===== src/rtl/riscv_if_if.sv =====
// Instruction-memory bus between fetch (master) and imem (slave).
// Request: valid/ready/addr. Response: valid/data, in order, no backpressure.
interface riscv_if_if;
  logic        imem_req_valid;
  logic        imem_req_ready;
  logic [31:0] imem_req_addr;
  logic        imem_rsp_valid;
  logic [31:0] imem_rsp_data;

  modport master (
    output imem_req_valid,
    output imem_req_addr,
    input  imem_req_ready,
    input  imem_rsp_valid,
    input  imem_rsp_data
  );

  modport slave (
    input  imem_req_valid,
    input  imem_req_addr,
    output imem_req_ready,
    output imem_rsp_valid,
    output imem_rsp_data
  );
endinterface


===== src/rtl/riscv_if.sv =====
// Fetch stage: PC, imem requests, response FIFO, redirect flush.
// Ports: clk, rst_n, fetch_en, imem (master), redirect_valid/pc,
//   id_ready, if_valid/pc/instr to decode, perf_fetch_cnt.
// Optional macro RISCV_IF_PERF_CNT_EN builds the delivered-instr counter.
module riscv_if #(
  parameter logic [31:0] RESET_PC   = 32'h0000_0000,
  parameter int          FIFO_DEPTH = 2
) (
  input  logic        clk,
  input  logic        rst_n,
  input  logic        fetch_en,
  riscv_if_if.master  imem,
  input  logic        redirect_valid,
  input  logic [31:0] redirect_pc,
  input  logic        id_ready,
  output logic        if_valid,
  output logic [31:0] if_pc,
  output logic [31:0] if_instr,
  output logic [31:0] perf_fetch_cnt
);

  localparam int AW = $clog2(FIFO_DEPTH);
  localparam int CW = AW + 1;
  localparam logic [CW:0] DEPTH_W = (CW+1)'(FIFO_DEPTH);

  typedef enum logic {IDLE, RUN} state_t;

  state_t          r_state;
  logic [31:0]     r_fetch_pc;
  logic [CW-1:0]   r_occ;
  logic [CW-1:0]   r_outst;
  logic [CW-1:0]   r_drop;
  logic [AW-1:0]   r_wr;
  logic [AW-1:0]   r_rd;
  logic [AW-1:0]   r_sq_wr;
  logic [AW-1:0]   r_sq_rd;
  logic [31:0]     r_fpc  [FIFO_DEPTH];
  logic [31:0]     r_fins [FIFO_DEPTH];
  logic [31:0]     r_spc  [FIFO_DEPTH];

  logic            w_pop;
  logic            w_rsp;
  logic            w_drop;
  logic            w_push;
  logic            w_req;
  logic            w_xfer;
  logic [CW-1:0]   w_occ_eff;
  logic [CW:0]     w_load;
  logic [31:0]     w_tgt;

  assign if_valid  = (r_occ != '0);
  assign w_pop     = if_valid && id_ready;
  assign w_rsp     = imem.imem_rsp_valid;
  assign w_drop    = (r_drop != '0);
  assign w_push    = w_rsp && !w_drop && !redirect_valid;
  assign w_tgt     = redirect_pc & ~32'h3;

  // A same-cycle pop frees its slot, which keeps
  // single-cycle memory at one instruction per cycle
  // while still never landing a response on a full FIFO.
  assign w_occ_eff = r_occ - CW'(w_pop);
  assign w_load    = {1'b0, w_occ_eff} + {1'b0, r_outst};
  assign w_req     = (r_state == RUN) && (w_load < DEPTH_W)
                     && !redirect_valid;
  assign w_xfer    = w_req && imem.imem_req_ready;

  assign imem.imem_req_valid = w_req;
  assign imem.imem_req_addr  = r_fetch_pc;

  assign if_pc    = if_valid ? r_fpc[r_rd]  : 32'h0;
  assign if_instr = if_valid ? r_fins[r_rd] : 32'h0;

  always_ff @(posedge clk or negedge rst_n) begin
    if (!rst_n) begin
      r_state <= IDLE;
    end else begin
      unique case (r_state)
        IDLE: if (fetch_en)  r_state <= RUN;
        RUN:  if (!fetch_en) r_state <= IDLE;
      endcase
    end
  end

  always_ff @(posedge clk or negedge rst_n) begin
    if (!rst_n) begin
      r_fetch_pc <= RESET_PC;
    end else if (redirect_valid) begin
      r_fetch_pc <= w_tgt;
    end else if (w_xfer) begin
      r_fetch_pc <= r_fetch_pc + 32'd4;
    end
  end

  // Outstanding count and PC shadow run independent of
  // redirects: dropped responses still consume their slot.
  always_ff @(posedge clk or negedge rst_n) begin
    if (!rst_n) begin
      r_outst <= '0;
      r_sq_wr <= '0;
      r_sq_rd <= '0;
    end else begin
      r_outst <= r_outst + CW'(w_xfer) - CW'(w_rsp);
      if (w_xfer) r_sq_wr <= r_sq_wr + AW'(1);
      if (w_rsp)  r_sq_rd <= r_sq_rd + AW'(1);
    end
  end

  always_ff @(posedge clk) begin
    if (w_xfer) r_spc[r_sq_wr] <= r_fetch_pc;
    if (w_push) begin
      r_fpc[r_wr]  <= r_spc[r_sq_rd];
      r_fins[r_wr] <= imem.imem_rsp_data;
    end
  end

  // On redirect every in-flight response is stale; one
  // arriving right now is discarded by the flush itself.
  always_ff @(posedge clk or negedge rst_n) begin
    if (!rst_n) begin
      r_drop <= '0;
    end else if (redirect_valid) begin
      if (w_rsp && r_outst != '0)
        r_drop <= r_outst - CW'(1);
      else
        r_drop <= r_outst;
    end else if (w_rsp && w_drop) begin
      r_drop <= r_drop - CW'(1);
    end
  end

  always_ff @(posedge clk or negedge rst_n) begin
    if (!rst_n) begin
      r_occ <= '0;
      r_wr  <= '0;
      r_rd  <= '0;
    end else if (redirect_valid) begin
      r_occ <= '0;
      r_wr  <= '0;
      r_rd  <= '0;
    end else begin
      r_occ <= r_occ + CW'(w_push) - CW'(w_pop);
      if (w_push) r_wr <= r_wr + AW'(1);
      if (w_pop)  r_rd <= r_rd + AW'(1);
    end
  end

`ifdef RISCV_IF_PERF_CNT_EN
  logic [31:0] r_perf;

  always_ff @(posedge clk or negedge rst_n) begin
    if (!rst_n) r_perf <= 32'h0;
    else if (w_pop) r_perf <= r_perf + 32'd1;
  end

  assign perf_fetch_cnt = r_perf;
`else
  assign perf_fetch_cnt = 32'h0;
`endif

endmodule


===== src/flat_wrapper.sv =====
// flat-port wrapper written by rule: the top's interface ports become plain ports
module riscv_if_flat 
#(
  parameter logic [31:0] RESET_PC   = 32'h0000_0000,
  parameter int          FIFO_DEPTH = 2
)
  (clk, rst_n, fetch_en, redirect_valid, redirect_pc, id_ready, if_valid, if_pc, if_instr, perf_fetch_cnt, imem_imem_req_valid, imem_imem_req_addr, imem_imem_req_ready, imem_imem_rsp_valid, imem_imem_rsp_data);
  riscv_if_if imem_i ();
  input  logic clk;
  input  logic rst_n;
  input  logic fetch_en;
  input  logic redirect_valid;
  input  logic [31:0] redirect_pc;
  input  logic id_ready;
  output logic if_valid;
  output logic [31:0] if_pc;
  output logic [31:0] if_instr;
  output logic [31:0] perf_fetch_cnt;
  output wire logic [$bits(imem_i.imem_req_valid)-1:0] imem_imem_req_valid;
  output wire logic [$bits(imem_i.imem_req_addr)-1:0] imem_imem_req_addr;
  input wire logic [$bits(imem_i.imem_req_ready)-1:0] imem_imem_req_ready;
  input wire logic [$bits(imem_i.imem_rsp_valid)-1:0] imem_imem_rsp_valid;
  input wire logic [$bits(imem_i.imem_rsp_data)-1:0] imem_imem_rsp_data;
  assign imem_imem_req_valid = imem_i.imem_req_valid;
  assign imem_imem_req_addr = imem_i.imem_req_addr;
  assign imem_i.imem_req_ready = imem_imem_req_ready;
  assign imem_i.imem_rsp_valid = imem_imem_rsp_valid;
  assign imem_i.imem_rsp_data = imem_imem_rsp_data;
  riscv_if #(.RESET_PC(RESET_PC), .FIFO_DEPTH(FIFO_DEPTH)) u_core (.clk(clk), .rst_n(rst_n), .fetch_en(fetch_en), .imem(imem_i), .redirect_valid(redirect_valid), .redirect_pc(redirect_pc), .id_ready(id_ready), .if_valid(if_valid), .if_pc(if_pc), .if_instr(if_instr), .perf_fetch_cnt(perf_fetch_cnt));
endmodule

===== config.mk =====
export PLATFORM = ihp-sg13g2
export DESIGN_NAME = riscv_if_flat
export DESIGN_NICKNAME = d
export VERILOG_FILES = /design/src/rtl/riscv_if_if.sv /design/src/rtl/riscv_if.sv /design/src/flat_wrapper.sv
export SDC_FILE = /design/constraint.sdc
export NUM_CORES = 1
export LEC_CHECK = 0
export BUFFER_PORTS_ARGS = -buffer_cell sg13g2_buf_2
export CAP_MARGIN = 30
export CORE_MARGIN = 22
export CORE_UTILIZATION = 35
export CTS_CLUSTER_DIAMETER = 200
export DETAILED_ROUTE_END_ITERATION = 16
export SYNTH_ARGS = -nofsm -noshare
export SYNTH_HDL_FRONTEND = slang
export SYNTH_SLANG_ARGS = --single-unit

===== constraint.sdc =====
create_clock -name clk -period 1.41 [get_ports clk]
set_input_delay 0.0705 -clock clk [delete_from_list [all_inputs] [get_ports clk]]
set_output_delay 0.0705 -clock clk [all_outputs]
set_load 0.1 [all_outputs]

===== ihp-sg13g2_excerpts/config.mk =====
# Some lines of ihp-sg13g2/config.mk
# The design's config.mk overrides what is set with ?=.
export DONT_USE_CELLS += \
sg13g2_lgcp_1 \
sg13g2_sighold \
sg13g2_slgcp_1 \
sg13g2_dfrbp_2
export CORE_MARGIN ?= 17.5
export PLACE_DENSITY ?= 0.65
export MIN_ROUTING_LAYER    ?= Metal2
export MAX_ROUTING_LAYER    ?= Metal5

===== ihp-sg13g2_excerpts/tech.lef =====
# Some lines of ihp-sg13g2/lef/sg13g2_tech.lef
LAYER Metal1
  TYPE ROUTING ;
  DIRECTION HORIZONTAL ;
  PITCH 0.42 ;
  WIDTH 0.16 ;
END Metal1
LAYER Metal2
  TYPE ROUTING ;
  DIRECTION VERTICAL ;
  PITCH 0.48 ;
  WIDTH 0.20 ;
END Metal2
LAYER Metal3
  TYPE ROUTING ;
  DIRECTION HORIZONTAL ;
  PITCH 0.42 ;
  WIDTH 0.20 ;
END Metal3
LAYER Metal4
  TYPE ROUTING ;
  DIRECTION VERTICAL ;
  PITCH 0.48 ;
  WIDTH 0.20 ;
END Metal4
LAYER Metal5
  TYPE ROUTING ;
  DIRECTION HORIZONTAL ;
  PITCH 0.42 ;
  WIDTH 0.20 ;
END Metal5
# Some lines of ihp-sg13g2/lef/sg13g2_stdcell.lef
SITE CoreSite
  CLASS CORE ;
  SIZE 0.48 BY 3.78 ;
END CoreSite

===== ihp-sg13g2_excerpts/setRC.tcl =====
# Some lines of ihp-sg13g2/setRC.tcl
# Resistance in kohm and capacitance in pF, per um of wire. Final timing uses extracted values instead.
set_layer_rc -layer Metal2 -resistance 2.53519E-03 -capacitance 1.69121E-04
set_layer_rc -layer Metal3 -resistance 1.54329E-03 -capacitance 1.82832E-04
set_layer_rc -layer Metal4 -resistance 6.31424E-04 -capacitance 1.66454E-04
set_layer_rc -layer Metal5 -resistance 6.84051E-04 -capacitance 8.57431E-05
set_wire_rc -signal -resistance 2.07259E-03 -capacitance 1.73072E-04
set_wire_rc -clock -resistance 2.48603E-03 -capacitance 1.44812E-04

===== ihp-sg13g2_excerpts/cells.lib =====
/* Parts of the Liberty data used for synthesis and timing (excerpt, values as in the source). It
   holds, for a selection of cell families, the type with the most instances after synthesis (run
   1). It also covers part of the worst setup path after synthesis (run 1). Delay tables are given
   for some arcs of that path. The other tables are samples, cut to their first index points. Other
   cells, attributes and tables are omitted. */
/* ihp-sg13g2/lib/sg13g2_stdcell_typ_1p20V_25C.lib */
library (sg13g2_stdcell_typ_1p20V_25C) {
  delay_model : table_lookup;
  capacitive_load_unit (1,pf);
  leakage_power_unit : "1pW";
  time_unit : "1ns";
  voltage_unit : "1V";
  nom_temperature : 25;
  nom_voltage : 1.2;
  operating_conditions (sg13g2_stdcell_typ_1p20V_25C) {
    process : 1;
    temperature : 25;
    voltage : 1.2;
  }
  power_lut_template (POWER_7x7ds1) {
    variable_1 : input_transition_time;
    variable_2 : total_output_net_capacitance;
  }
  lu_table_template (TIMING_DELAY_7x7ds1) {
    variable_1 : input_net_transition;
    variable_2 : total_output_net_capacitance;
  }
  power_lut_template (passive_POWER_7x1ds1) {
    variable_1 : input_transition_time;
  }
  cell (sg13g2_a21oi_1) {
    area : 9.072;
    cell_leakage_power : 114.477;
    pin (Y) {
      direction : "output";
      function : "!((A1*A2)+B1)";
    }
    pin (A1) {
      direction : "input";
      capacitance : 0.00301392;
    }
    pin (A2) {
      direction : "input";
      capacitance : 0.00304949;
    }
    pin (B1) {
      direction : "input";
      capacitance : 0.00287829;
    }
  }
  cell (sg13g2_buf_2) {
    area : 9.072;
    pin (X) {
      direction : "output";
      function : "A";
      timing () {
        related_pin : "A";
        timing_sense : positive_unate;
        timing_type : combinational;
        cell_fall (TIMING_DELAY_7x7ds1) {
          index_1 ("0.0186, 0.0966, 0.174, 0.3294, 0.6408, 1.263, 2.5074");
          index_2 ("0.001, 0.0468, 0.078, 0.1296, 0.216, 0.36, 0.6");
          values ( \
            "0.0610477, 0.122568, 0.157706, 0.215185, 0.311077, 0.470558, 0.736255", \
            "0.0973287, 0.160149, 0.195372, 0.252816, 0.348678, 0.508213, 0.773823", \
            "0.121182, 0.185907, 0.221283, 0.278717, 0.374545, 0.533945, 0.799671", \
            "0.154834, 0.224317, 0.259635, 0.317004, 0.4127, 0.572011, 0.837483", \
            "0.200369, 0.278554, 0.314848, 0.371552, 0.466412, 0.625818, 0.890958", \
            "0.25536, 0.348347, 0.386094, 0.442896, 0.537948, 0.696205, 0.961124", \
            "0.323575, 0.436744, 0.478766, 0.539276, 0.635419, 0.794093, 1.05872" \
          );
        }
      }
    }
    pin (A) {
      direction : "input";
      capacitance : 0.00261926;
    }
  }
  cell (sg13g2_dfrbpq_1) {
    area : 48.9888;
    cell_leakage_power : 510.516;
    pin (Q) {
      direction : "output";
      function : "IQ";
    }
    pin (CLK) {
      direction : "input";
      capacitance : 0.00276968;
      internal_power () {
        rise_power (passive_POWER_7x1ds1) {
          index_1 ("0.0186, 0.0966, 0.174");
          values ( \
            "0.0110468, 0.0106605, 0.0106869" \
          );
        }
      }
    }
    pin (D) {
      direction : "input";
      capacitance : 0.00141962;
    }
    pin (RESET_B) {
      direction : "input";
      capacitance : 0.00508666;
    }
    ff (IQ,IQN) {
      clear : "RESET_B'";
      clocked_on : "CLK";
      next_state : "D";
    }
  }
  cell (sg13g2_mux2_1) {
    area : 18.144;
    cell_leakage_power : 246.339;
    pin (X) {
      direction : "output";
      function : "(!S*A0)+(S*A1)";
      internal_power () {
        related_pin : "S";
        rise_power (POWER_7x7ds1) {
          index_1 ("0.0186, 0.0966");
          index_2 ("0.001, 0.0234");
          values ( \
            "0.00907677, 0.00945737", \
            "0.00898543, 0.00934673" \
          );
        }
      }
    }
    pin (A0) {
      direction : "input";
      capacitance : 0.00278055;
    }
    pin (A1) {
      direction : "input";
      capacitance : 0.00288461;
    }
    pin (S) {
      direction : "input";
      capacitance : 0.00505031;
    }
  }
  cell (sg13g2_nand2_1) {
    area : 7.2576;
    cell_leakage_power : 81.2456;
    pin (Y) {
      direction : "output";
      function : "!(A*B)";
    }
    pin (A) {
      direction : "input";
      capacitance : 0.00288593;
    }
    pin (B) {
      direction : "input";
      capacitance : 0.00297812;
    }
  }
  cell (sg13g2_nor4_1) {
    area : 10.8864;
    pin (Y) {
      direction : "output";
      function : "!(A+B+C+D)";
      timing () {
        related_pin : "D";
        timing_sense : negative_unate;
        timing_type : combinational;
        cell_rise (TIMING_DELAY_7x7ds1) {
          index_1 ("0.0186, 0.0966, 0.174, 0.3294, 0.6408, 1.263, 2.5074");
          index_2 ("0.001, 0.0234, 0.039, 0.0648, 0.108, 0.18, 0.3");
          values ( \
            "0.0712824, 0.340684, 0.524092, 0.827121, 1.33399, 2.17858, 3.58569", \
            "0.0957404, 0.36616, 0.550425, 0.854404, 1.36177, 2.2068, 3.61504", \
            "0.114737, 0.393262, 0.577371, 0.881373, 1.38924, 2.23396, 3.64324", \
            "0.142229, 0.450934, 0.636209, 0.939482, 1.44672, 2.29249, 3.70033", \
            "0.181979, 0.553765, 0.752806, 1.06226, 1.56895, 2.41377, 3.82111", \
            "0.239627, 0.705366, 0.941185, 1.28362, 1.81035, 2.65385, 4.05714", \
            "0.326447, 0.919395, 1.21411, 1.62979, 2.23262, 3.13332, 4.55137" \
          );
        }
      }
    }
    pin (A) {
      direction : "input";
      capacitance : 0.00298675;
    }
    pin (B) {
      direction : "input";
      capacitance : 0.003003;
    }
    pin (C) {
      direction : "input";
      capacitance : 0.00297233;
    }
    pin (D) {
      direction : "input";
      capacitance : 0.00283259;
    }
  }
  cell (sg13g2_o21ai_1) {
    area : 9.072;
    pin (Y) {
      direction : "output";
      function : "!((A1+A2)*B1)";
      timing () {
        related_pin : "A2";
        timing_sense : negative_unate;
        timing_type : combinational;
        cell_rise (TIMING_DELAY_7x7ds1) {
          index_1 ("0.0186, 0.0966, 0.174, 0.3294, 0.6408, 1.263, 2.5074");
          index_2 ("0.001, 0.0234, 0.039, 0.0648, 0.108, 0.18, 0.3");
          values ( \
            "0.0584838, 0.216364, 0.323736, 0.501108, 0.797254, 1.29094, 2.11355", \
            "0.0878974, 0.251992, 0.359716, 0.537206, 0.834034, 1.32767, 2.1505", \
            "0.108542, 0.286795, 0.394957, 0.572486, 0.869307, 1.3633, 2.186", \
            "0.138326, 0.351492, 0.466028, 0.646014, 0.942668, 1.43697, 2.25916", \
            "0.182284, 0.454787, 0.590403, 0.787454, 1.09313, 1.58775, 2.4096", \
            "0.246029, 0.602823, 0.773941, 1.01491, 1.36082, 1.8818, 2.7062", \
            "0.341258, 0.812032, 1.03885, 1.34698, 1.78162, 2.39048, 3.28783" \
          );
        }
      }
    }
    pin (A1) {
      direction : "input";
      capacitance : 0.00337155;
    }
    pin (A2) {
      direction : "input";
      capacitance : 0.0033406;
    }
    pin (B1) {
      direction : "input";
      capacitance : 0.00320963;
    }
  }
}

# Word-level counts from Yosys, hierarchy flattened
# Memories as Yosys holds them, arrays and structs flattened.
# Index checks and enable logic that the tools add are counted.
# Widths: inputs -> output; s select.
dict set report word_totals {
  register_bits 43
  elab_cells 60
  memories 3
  latch_bits 0
  in_bits 71
  ramBits 192
  mem_bits_ro 0
}
# memory words width read_ports rd_ports_with_merged_regs wr line_no
set mem_list {}
lappend mem_list {u_core.r_fins 2 32 1 0 1 riscv_if.sv:38} ;# logic [31:0] r_fins [FIFO_DEPTH];
lappend mem_list {u_core.r_fpc 2 32 1 0 1 riscv_if.sv:37} ;# logic [31:0] r_fpc [FIFO_DEPTH];
lappend mem_list {u_core.r_spc 2 32 1 0 1 riscv_if.sv:39} ;# logic [31:0] r_spc [FIFO_DEPTH];
dict set report classes {
  n_shift 0
  n_mul 0
  muxes 17
  order_cmp 1
  n_eq_ne 0
  n_bitwise 0
  div_mod_pow 0
  n_addsub 13
  n_reduce_logical 17
}
# cell n
set ops {}
lappend ops {{$mux 32} 4}
lappend ops {{$add 32x3->32 const B} 1}
lappend ops {{$reduce_bool 2->1} 7}
lappend ops {{$mux 1} 9}
lappend ops {{$logic_and 1x1->1} 8}
lappend ops {{$mux 2} 4}
lappend ops {{$sub 2x1->2} 3}
lappend ops {{$add 1x1->1 const B} 4}
lappend ops {{$add 2x1->2} 2}
lappend ops {{$sub 2x1->2 const B} 2}
lappend ops {{$add 2x2->3} 1}
lappend ops {{$lt 3x2->1 const B} 1}
lappend ops {{$logic_not 1->1} 2}

# Depth between registers and ports, before layout
# Gate-level depths: netlist (run 1).
dict set report logic_depth {
  ltp_word 10
  mapped_depth 8
  ltp_nobuf 5
}

# Worst setup path after synthesis (run 1)
# OpenSTA, ideal clock, no wires.
dict set report synth_path {
  kind {register -> output}
  startpoint {reg u_core.r_occ[0]}
  endpoint {out imem_imem_req_valid}
  n_path_buf 2
  setup_slack_ns -0.520
  required_ns 1.340
  arrival_time_ns 1.859
  path_stages_with_launch 6
  path_cell_list {dfrbpq_1 buf_2 o21ai_1 a21oi_2 buf_1 nor4_1}
}
dict set report synth_between {
  elab_chain_len 7
}
# item line_no
set synth_lines {}
lappend synth_lines {{start: declaration} riscv_if.sv:30} ;# logic [CW-1:0] r_occ;
lappend synth_lines {{start signal: assignment} riscv_if.sv:141} ;# r_occ <= r_occ + CW'(w_push) - CW'(w_pop);
lappend synth_lines {{$reduce_bool 2->1} riscv_if.sv:51} ;# assign if_valid = (r_occ != '0);
lappend synth_lines {{$logic_and 1x1->1} riscv_if.sv:52} ;# assign w_pop = if_valid && id_ready;
lappend synth_lines {{$sub 2x1->2 *} riscv_if.sv:61} ;# assign w_occ_eff = r_occ - CW'(w_pop);
lappend synth_lines {{$add 2x2->3 *} riscv_if.sv:62} ;# assign w_load = {1'b0, w_occ_eff} + {1'b0, r_outst};
lappend synth_lines {{$lt 3x2->1 *} riscv_if.sv:63} ;# assign w_req = (r_state == RUN) && (w_load < DEPTH_W)
lappend synth_lines {{$logic_and 1x1->1 *} riscv_if.sv:63}
lappend synth_lines {{$logic_and 1x1->1 *} riscv_if.sv:64} ;# && !redirect_valid;
lappend synth_lines {{end: declaration} flat_wrapper.sv:19} ;# output wire logic [$bits(imem_i.imem_req_valid)-1:0] imem_imem_req_valid;
# Mark *: on every way between the ends. The rest lies on a longest branch, timed or not.

# Worst setup path after layout (run 1)
dict set report layout_path {
  startpoint {reg u_core.r_fetch_pc[15], in the netlist u_core.imem.imem_req_addr[15]}
  endpoint {reg u_core.r_fetch_pc[26], in the netlist u_core.imem.imem_req_addr[26]}
}
dict set report layout_between {
  elab_chain_len 3
}
# item line_no
set layout_lines {}
lappend layout_lines {{start: declaration} riscv_if.sv:29} ;# logic [31:0] r_fetch_pc;
lappend layout_lines {{start signal: assignment} riscv_if.sv:88} ;# r_fetch_pc <= w_tgt;
lappend layout_lines {{start signal: assignment} riscv_if.sv:90} ;# r_fetch_pc <= r_fetch_pc + 32'd4;
lappend layout_lines {{$add 32x3->32} riscv_if.sv:90}
lappend layout_lines {{$mux 32} riscv_if.sv:89} ;# end else if (w_xfer) begin
lappend layout_lines {{$mux 32} riscv_if.sv:87} ;# end else if (redirect_valid) begin
# Every way passes these cells. The select of a mux whose other input is x is not followed.
# A chain may end at the register's enable or synchronous reset.

# Use of the excerpt's cells after synthesis (run 1)
# cell_type n total_area_um2
set synth_cells_by_type {}
lappend synth_cells_by_type {dfrbpq_1 225 11022.5}
lappend synth_cells_by_type {a21oi_1 156 1415.2}
lappend synth_cells_by_type {mux2_1 134 2431.3}
lappend synth_cells_by_type {nand2_1 92 667.7}
lappend synth_cells_by_type {o21ai_1 25 226.8}
lappend synth_cells_by_type {buf_2 24 217.7}
lappend synth_cells_by_type {nor4_1 21 228.6}
lappend synth_cells_by_type {{types not in the excerpt (24)} 360 3347.6}
lappend synth_cells_by_type {{all cells} 1037 19557.4}

# Cell delays on the worst setup path before layout (run 1)
# OpenSTA, ideal clock, no wires.
dict set report synth_path_start {
  kind {register -> output}
  launch_clock_arrival_ns 0.0000
}
# cell_type arc edges input_slew_ns fanout output_load_pF cell_delay_ns t_out_ns
set synth_path_arcs {}
lappend synth_path_arcs {dfrbpq_1 {CLK to Q} {rise to fall} 0.0000 1 0.0026 0.1492 0.1492}
lappend synth_path_arcs {buf_2 {A to X} {fall to fall} 0.0190 7 0.0200 0.0868 0.2360}
lappend synth_path_arcs {o21ai_1 {A2 to Y} {fall to rise} 0.0433 1 0.0062 0.1047 0.3407}
lappend synth_path_arcs {a21oi_2 {A2 to Y} {rise to fall} 0.0998 5 0.0155 0.1033 0.4440}
lappend synth_path_arcs {buf_1 {A to X} {fall to fall} 0.0706 10 0.0302 0.1460 0.5899}
lappend synth_path_arcs {nor4_1 {D to Y} {fall to rise} 0.1004 1 0.1000 1.2692 1.8591}
dict set report synth_capture {
  arrival_time_ns 1.8591
  required_ns 1.3395
  setup_slack_ns -0.5196
}

==> results.toml, run 1 <==
[cells_and_area]
layout_commonest_cell = "dfrbpq_1"
regArea_um2 = 11100
fillers = 3031
drive_above_1_share = 0.221
diodes = 0
syn_to_final_growth_pct = 40.5
layout.cells.non_filler = 1534
most-common-layout-cells = "dfrbpq_1 (198), tiehi (184), mux2_1 (134), buf_2 (130), a21oi_1 (120)"
nNetsFinal = 1602
multi_input_area_um2 = 7670
final_util = 0.497

[clock_tree]
cts_buffer_depth = 3
clkTransAtPathRegs_ns = 0.03
cts_buffers = 38
clock_latency_ns = 0.29
cts_tree = "built"
clockRootBuffer = "buf_8"
htreeDepth = 3
cts_sinks = 225

[yosys]
synth_warnings = 1
seq_area_frac_synth = 0.564
ys_types = 31
ys_ff_latch = 225
syn_area_um2 = 19600
synthCells = 1037
avgSynthCellArea_um2 = 18.9
ys.flop_type = "dfrbpq_1"

[placed_design]
place_congestion = 0.513
hpwl_um = 30100
port_buffers = 162
dpl.cell_count = 1422

[drt]
wl_metal4_um = 169
ant_nets = 0
wirelength_metal2_um = 21000
dr.pass1.iters = 4
drt_wl_total_um = 39100
metal3WireLength_um = 17900
drt_iter0_drc = 221
drt-vias-per-instance = 5.14
drc = 0
dr_total_vias = 7879
wire_per_inst_um = 25.5

[setup_path]
r2r-start = "u_core.imem.imem_req_addr[15]"
critPathCaptureType = "flip-flop"
crit_fanout = 8
timing.reg2reg.setup_slack_ns = 0.07
crit_required_ns = 1.58
crit_end = "u_core.imem.imem_req_addr[26]"
r2r-end = "u_core.imem.imem_req_addr[26]"
crit_start = "u_core.imem.imem_req_addr[15]"
r2r_cells = 6
start_kind = "flip-flop"
cp.arrival_ns = 1.51
criticalPathCategory = "flip-flop to flip-flop"

[power]
power_frac_clock = 0.236
pwr-share-seq = 0.536
pwr-share-comb = 0.228
leakage_nw = 1990
switching_power_mw = 5.89
powerDensity_nw_per_um2 = 896
vdd_drop_max_mv = 11.2
switching_share = 0.239
p_int_mw = 18.7

[timing]
worst_slew_pin_slew_ns = 0.265
setup_violations = 0
skew_ns = 0.00898
period_share = 0.949
drv_fanout = 0
final_hold_viol_count = 0
rsz0062_at_grt = "yes"
finalCriticalPeriod_ns = 1.34
slew_violations = 0
max_freq_mhz = 747
slew_headroom = 0.894
setup-tns-final_ns = 0

[die]
die_area_um2 = 78600
io_pins = 201
initial_core_util = 0.353
taps = 0
die_h_um = 280
core_um2 = 55300
rows = 62
die_w_um = 280

[grt]
antenna_found_initial = 0
grt_max_degree = 9
grt.overflow.total = 0
grt_usage = 0.0643
grt_pass1_vias = 8568
grt_pass1_wl_um = 58900

[status]
outcome = "finished, final reports clean"

[flow_run]
cap_violations = 0

[min_path]
hp-class = "input pin to asynchronous set/reset pin"
==> critical path, stage by stage, from the launching register on <==
cell,delay [ns]
dfrbpq_2,0.22
and4_1,0.22
nand3_1,0.16
buf_2,0.18
nor4_1,0.19
xor2_1,0.14
mux2_1,0.10
==> layout make-up <==
cell class,count,share of cell area
sequential,225,0.403
multi-input combinational,673,0.279
timing repair buffer,360,0.195
clock buffer,42,0.0622
tie,220,0.0581
inverter,13,0.00257
clock inverter,1,0.000198
==> how the worst min path moves through the flow <==
stage,startpoint,to,cells past startpoint
after floorplan,fetch_en,u_core.r_state,0
after global placement,fetch_en,u_core.r_state,1
after detailed placement,fetch_en,u_core.r_state,1
after CTS,rst_n,u_core.imem.imem_req_addr[27],1
after global routing,rst_n,u_core.imem.imem_req_addr[29],1
final,rst_n,u_core.imem.imem_req_addr[29],1
==> per-stage QoR <==
step           total power, mW  setup slack [ns]  hold WS (ns)  area (µm²)
2_1_floorplan             16.9           0.00143         0.103       21200
3_3_place_gp              18.4            0.0661         0.163       23900
3_5_place_dp              18.5            0.0436         0.162       23900
4_1_cts                   24.7           -0.0146        0.0156       27100
5_1_grt                   25.7           -0.0349        0.0246       27500
6_report                  24.6            0.0722        0.0499       27500
==> power groups by stage <==
| stage | clock [mW] | combinational [mW] | sequential (mW) |
|---|---|---|---|
| 6_report | 5.81 | 5.62 | 13.2 |
| 5_1_grt | 6.14 | 6.12 | 13.4 |
| 4_1_cts | 5.90 | 5.57 | 13.2 |
| 3_5_place_dp | 0 | 5.25 | 13.3 |
| 3_3_place_gp | 0 | 5.15 | 13.2 |
| 2_1_floorplan | 0 | 3.64 | 13.2 |
==> state kept, by name, summed over array words and instances (netlist names) <==
register / flops
u_core.r_wr: 1
u_core.r_occ: 2
u_core.r_state: 1
u_core.r_sq_wr: 1
u_core.r_drop: 2
u_core.r_fins: 64
u_core.r_rd: 1
u_core.r_spc: 60
u_core.imem.imem_req_addr: 30
u_core.r_sq_rd: 1
u_core.r_outst: 2
u_core.r_fpc: 60
==> per-layer routing <==
| metal | part of all wire | GRT usage |
|---|---|---|
| Metal2 | 0.54 | 0.153 |
| Metal3 | 0.46 | 0.109 |
| Metal4 | 0.0043 | 0 |
| Metal5 | 0 | 0 |
==> logic make-up (layout without fill, tap and decap cells) <==
logic type	after synthesis	in the layout	synth area share
AOI/OAI and AO/OA	182	182	0.0847
other	2	220	0.000742
xor gates and xnor gates	37	37	0.0275
muxes	134	134	0.124
DFF	225	225	0.564
and+or+nand+nor	320	320	0.139
buffers and inverters	137	416	0.0601
==> cells in the mapped netlist, types with 9 or more instances <==
| library cell | n | area share |
|---|---|---|
| nand2b_1 | 65 | 0.030 |
| dfrbpq_1 | 225 | 0.56 |
| mux2_1 | 134 | 0.12 |
| buf_1 | 89 | 0.033 |
| o21ai_1 | 25 | 0.012 |
| a21oi_1 | 156 | 0.072 |
| buf_2 | 24 | 0.011 |
| xor2_1 | 13 | 0.0096 |
| nor2_1 | 71 | 0.026 |
| nor4_1 | 21 | 0.012 |
| inv_1 | 13 | 0.0036 |
| xnor2_1 | 24 | 0.018 |
| buf_8 | 9 | 0.011 |
| nand2_1 | 92 | 0.034 |
| nor2b_1 | 34 | 0.016 |
==> repair_timing <==
item | in CTS | in global routing
hold endpoints to repair | 96 | 0
setup buffers | 0 | 5
hold buffers | 64 | 0
setup endpoints to repair | 51 | 75
gates resized for setup | 74 | 51
pin swaps | 3 | 5
Note: power is estimated with default switching activity, not from simulation.
==> run 2, diff against run 1 <==
--- a/config.mk
+++ b/config.mk
@@ -5,12 +5,12 @@
 export SDC_FILE = /design/constraint.sdc
 export NUM_CORES = 1
 export LEC_CHECK = 0
-export BUFFER_PORTS_ARGS = -buffer_cell sg13g2_buf_2
 export CAP_MARGIN = 30
 export CORE_MARGIN = 22
 export CORE_UTILIZATION = 35
 export CTS_CLUSTER_DIAMETER = 200
 export DETAILED_ROUTE_END_ITERATION = 16
+export DONT_BUFFER_PORTS = 1
 export SYNTH_ARGS = -nofsm -noshare
 export SYNTH_HDL_FRONTEND = slang
 export SYNTH_SLANG_ARGS = --single-unit
==> run 2 against run 1 <==
The run now ends with negative hold slack unresolved. Flip-flop and latch count unchanged. Sequential share of layout area up 1.9 points. Clock-buffer cell count unchanged. Register-to-register slack about the same. Via count down 2.2%. Design area down 4.4%. Clock skew up 0.00061 ns. Total power down 1.3%. Critical endpoint is now u_core.r_occ[1].
==> results.toml, run 2 (synthesis gave the netlist of run 1 again) <==
[die]
initial_core_util = 0.353
core_um2 = 55300
io_pins = 201
die_w_um = 280
die_area_um2 = 78600
rows = 62
taps = 0
die_h_um = 280

[cells_and_area]
multi_input_area_um2 = 7460
layout.cells.non_filler = 1485
most-common-layout-cells = "dfrbpq_1 (198), tiehi (184), a21oi_1 (150), mux2_1 (134), buf_1 (94)"
nNetsFinal = 1553
layout_commonest_cell = "dfrbpq_1"
reg_top3 = "u_core.r_fins (64), u_core.r_fpc (60), u_core.r_spc (60)"
regArea_um2 = 11100
top_register = "u_core.r_fins"
largest_reg_flops = 64
fillers = 3103
drive_above_1_share = 0.145
diodes = 0
syn_to_final_growth_pct = 34.3

[timing]
worst_slew_pin_slew_ns = 0.576
setup_violations = 0
setup-tns-final_ns = 0
slew_violations = 0
final_hold_viol_count = 29
finalCriticalPeriod_ns = 1.34
setup_ws_ns = 0.0741
timing.hold.ws_ns = -0.136
drv_fanout = 0
period_share = 0.947
skew_ns = 0.00959
slew_headroom = 0.770
max_freq_mhz = 749

[placed_design]
hpwl_um = 29400
dp_slack_ns = -0.0156
port_buffers = 0
place_congestion = 0.518
dpl.cell_count = 1337

[setup_path]
criticalPathCategory = "flip-flop to flip-flop"
crit_required_ns = 1.58
r2r-start = "u_core.r_drop[0]"
start_kind = "flip-flop"
critPathTopFamily = "buffers and inverters"
critPathCaptureType = "flip-flop"
path_buf_inv = 2
r2r_cells = 6
timing.reg2reg.setup_slack_ns = 0.07
crit_chain = "nand2b_1, nor3_2, buf_2, a21oi_1, nor4_1, dlygate4sd3_1"
r2r-end = "u_core.r_occ[1]"
cp_slowest_cell = "dlygate4sd3_1"
critical-path-max-stage-delay_ns = 0.41
cp.arrival_ns = 1.51
crit_fanout = 4

[power]
switching_share = 0.237
power_frac_clock = 0.239
power_mw = 24.3
leakage_nw = 2030
pwr-share-comb = 0.220
switching_power_mw = 5.75
vdd_drop_max_mv = 9.11
p_int_mw = 18.6
powerDensity_nw_per_um2 = 925
pwr-share-seq = 0.541

[drt]
drt_wl_total_um = 39000
drt_iter0_drc = 230
dr_total_vias = 7709
wire_per_inst_um = 26.2
dr.pass1.iters = 4
ant_nets = 0
drc = 0
drt-vias-per-instance = 5.19

[grt]
antenna_found_initial = 0
grt_usage = 0.0639
grt.overflow.total = 0
grt_pass1_vias = 8213
grt_pass1_wl_um = 58200
grt_max_degree = 63

[min_path]
min_from = "redirect_valid"
hp-class = "input pin to flip-flop"
hold_path_end = "u_core.imem.imem_req_addr[13]"
min_path_cells = 1

[status]
outcome = "complete, but fails checks"
violations = "negative hold slack"

[clock_tree]
clock_latency_ns = 0.29
cts_buffer_depth = 3
cts_sinks = 225
htreeDepth = 3
clkTransAtPathRegs_ns = 0.03
hold_buffers = 90
clockRootBuffer = "buf_8"
cts_tree = "built"
cts_buffers = 38

[flow_run]
cap_violations = 0
[run 2: how the worst max path moves through the flow]
stage,start,depth (start not counted),slack [ns],end
after floorplan,u_core.imem.imem_req_addr[7],7,0.001,u_core.imem.imem_req_addr[29]
after global placement,u_core.imem.imem_req_addr[7],9,-0.01,u_core.imem.imem_req_addr[31]
after detailed placement,u_core.imem.imem_req_addr[7],9,-0.02,u_core.imem.imem_req_addr[31]
after CTS,u_core.imem.imem_req_addr[7],8,0.001,u_core.imem.imem_req_addr[25]
after global routing,u_core.r_rd,6,-0.001,if_instr[18]
final,u_core.r_drop[0],6,0.07,u_core.r_occ[1]
[run 2: metrics by stage]
stage                      util  cell area (µm²)
final                     0.475            26300
after global routing      0.475            26300
after CTS                 0.470            26000
after detailed placement  0.412            22800
after global placement    0.412            22800
after floorplan               -            21200
[run 2: layout make-up]
type | instances | share of cell area
Clock buffer | 42 | 0.0651
Clock inverter | 1 | 0.000207
Inverter | 13 | 0.00269
Multi-Input combinational cell | 673 | 0.284
Sequential cell | 225 | 0.421
Tie cell | 220 | 0.0608
Timing Repair Buffer | 311 | 0.166
[run 2: power groups by stage]
stage	combinational (mW)	clock, mW	sequential, mW
floorplan	3.64	0	13.2
detailed placement	5.06	0	13.2
finish	5.35	5.81	13.1
global route	5.82	6.13	13.4
CTS	5.33	5.89	13.2
global placement	4.96	0	13.2
[run 2: routing by layer]
layer,routed length (µm),share of wire,vias to the layer above,track usage
Metal1,-,-,4296,-
Metal2,20700,0.53,3367,0.152
Metal3,18100,0.46,44,0.108
Metal4,151,0.0039,2,0
Metal5,11,0.00028,-,0
[run 2: repair_timing]
| item | CTS | global route |
|---|---|---|
| endpoints found under the hold margin | 144 | 29 |
| resized for setup | 5 | 34 |
| endpoints found under the setup margin | 62 | 86 |
| setup buffers | 0 | 8 |
| pin swaps | 0 | 9 |
==> run 3, diff against run 2 <==
--- a/config.mk
+++ b/config.mk
@@ -11,6 +11,7 @@
 export CTS_CLUSTER_DIAMETER = 200
 export DETAILED_ROUTE_END_ITERATION = 16
 export DONT_BUFFER_PORTS = 1
+export REMOVE_ABC_BUFFERS = 1
 export SYNTH_ARGS = -nofsm -noshare
 export SYNTH_HDL_FRONTEND = slang
 export SYNTH_SLANG_ARGS = --single-unit
==> run 3 against run 2 <==
The run ends with max-fanout violations unresolved. Die area unchanged. Combinational power shrank 1%. Clock power barely moved. Sequential power is essentially flat. Via count increased by 2.5%. Worst hold slack better by 0.16 ns. Design area is 0.10% lower. Flip-flop and latch count stayed put. Worst setup slack got worse by 0.016 ns.
==> results.toml, run 3 (synthesis gave the netlist of run 1 again) <==
[cells_and_area]
syn_to_final_growth_pct = 34.2
layout_commonest_cell = "dfrbpq_1"
diodes = 0
top_register = "u_core.r_fins"
nNetsFinal = 1548
reg_top3 = "u_core.r_fins (64), u_core.r_fpc (60), u_core.r_spc (60)"
layout.cells.non_filler = 1480
drive_above_1_share = 0.129
largest_reg_flops = 64
fin_area_um2 = 26200
fillers = 3111
most-common-layout-cells = "dfrbpq_1 (221), tiehi (184), a21oi_1 (153), mux2_1 (134)"

[drt]
dr_total_vias = 7900
drt_wl_total_um = 40500
drt-vias-per-instance = 5.34
wl_metal4_um = 298
drc = 0
wire_per_inst_um = 27.4
wirelength_metal2_um = 22200
drt_iter0_drc = 353
ant_nets = 0
metal3WireLength_um = 18100
dr.pass1.iters = 4

[setup_path]
cp_slowest_cell = "buf_1"
r2r-end = "u_core.imem.imem_req_addr[10]"
crit_fanout = 5
crit_chain = "buf_1, nand3_1, nor4_1, xor2_1, mux2_1"
start_kind = "flip-flop"
criticalPathCategory = "flip-flop to flip-flop"
critical-path-max-stage-delay_ns = 0.42
r2r-start = "u_core.imem.imem_req_addr[9]"
timing.reg2reg.setup_slack_ns = 0.06
cp.arrival_ns = 1.53
critPathCaptureType = "flip-flop"
r2r_cells = 5
crit_required_ns = 1.58

[grt]
grt_pass1_wl_um = 60100
metal3_usage = 0.106
metal4_usage = 0
grt_pass1_vias = 8271
grt_usage = 0.0664
grt_max_degree = 42
metal2_usage = 0.165
antenna_found_initial = 0
grt.overflow.total = 0
grt.busiest_layer = "Metal2"

[clock_tree]
cts_sinks = 225
clockRootBuffer = "buf_8"
clock_latency_ns = 0.29
cts_buffers = 38
cts_tree = "built"
clkTransAtPathRegs_ns = 0.03
cts_buffer_depth = 3
htreeDepth = 3

[timing]
slew_headroom = 0.767
max_freq_mhz = 739
skew_ns = 0.00927
finalCriticalPeriod_ns = 1.35
period_share = 0.959
setup_violations = 0
rsz0062_at_grt = "yes"
final_hold_viol_count = 0
slew_violations = 0
drv_fanout = 1
timing.hold.ws_ns = 0.0230
worst_slew_pin_slew_ns = 0.583

[die]
io_pins = 201
rows = 62
taps = 0
core_um2 = 55300
initial_core_util = 0.353
die_h_um = 280
die_area_um2 = 78600
die_w_um = 280

[status]
violations = "max-fanout violations"
outcome = "complete, but fails checks"

[placed_design]
hpwl_um = 29900
port_buffers = 0
dpl_cell_area_um2 = 22700
place_congestion = 0.521
dpl.cell_count = 1336

[power]
vdd_drop_max_mv = 11.0
leakage_nw = 2030
powerDensity_nw_per_um2 = 923
power_mw = 24.2

[flow_run]
cap_violations = 0

[min_path]
hp-class = "input pin to flip-flop"
min_path_cells = 2
min_from = "imem_imem_rsp_valid"
hold_path_end = "u_core.r_drop[1]"
-- run 3: cell count changes in the layout (fill, tap and decap cells not counted), moves of 6 or more --
cell / before / now
buf_4: 25 / 10
buf_2: 40 / 46
dfrbpq_1: 198 / 221
dfrbpq_2: 27 / 4
buf_8: 70 / 76
-- run 3: worst max-delay path by stage --
stage | cells after the start | slack [ns] | endpoint | from
6_report | 5 | 0.06 | u_core.imem.imem_req_addr[10] | u_core.imem.imem_req_addr[9]
5_1_grt | 7 | -0.005 | imem_imem_req_valid | u_core.r_occ[0]
2_1_floorplan | 4 | -1.66 | u_core.r_fins[0][0] | u_core.r_drop[0]
3_5_place_dp | 7 | -0.02 | u_core.imem.imem_req_addr[27] | u_core.imem.imem_req_addr[10]
4_1_cts | 7 | 0.003 | imem_imem_req_valid | u_core.r_occ[0]
3_3_place_gp | 7 | -0.004 | u_core.imem.imem_req_addr[25] | u_core.imem.imem_req_addr[10]
-- run 3: critical path, delay by kind of cell, from the launching register on --
kind | cells | cell delay, ns
xor gates and xnor gates | 1 | 0.15
buffers and inverters | 1 | 0.42
DFF | 1 | 0.18
muxes | 1 | 0.13
and+or+nand+nor | 2 | 0.37
-- run 3: stage by stage --
stage	setup WS (ns)	TNS (ns)	util
after detailed placement	-0.0153	-0.0208	0.410
after global routing	-0.00492	-0.00492	0.474
after floorplan	-1.66	-212.41	-
after global placement	-0.00400	-0.00419	0.410
after CTS	0.00255	0	0.468
final	0.0577	0	0.474
-- run 3: routing by layer --
layer,part of all wire,up-vias
Metal5,0,-
Metal3,0.45,65
Metal1,-,4301
Metal4,0.0074,0
Metal2,0.55,3534
-- run 3: power by group --
group / internal, mW / total [mW] / switching [mW]
registers: 12.2 / 13.1 / 0.859
clock network: 3.86 / 5.82 / 1.96
logic: 2.36 / 5.29 / 2.93
total: 18.5 / 24.2 / 5.75
-- run 3: cell type report --
type,instances,area [µm²],share of cell area
timing repair buffer,306,4380,0.167
clock inverter,1,5.44,0.000207
sequential,225,11000,0.420
inverter,13,70.8,0.00270
clock buffer,42,1710,0.0651
tie,220,1600,0.0608
multi-input combinational,673,7450,0.284
-- run 3: what timing repair did --
action / 4_1_cts / 5_1_grt
gates resized for setup: 11 / 36
setup buffers: 2 / 4
pin swaps: 4 / 8
endpoints found under the setup margin: 12 / 94
endpoints found under the hold margin: 144 / 41
hold buffers: 87 / 2
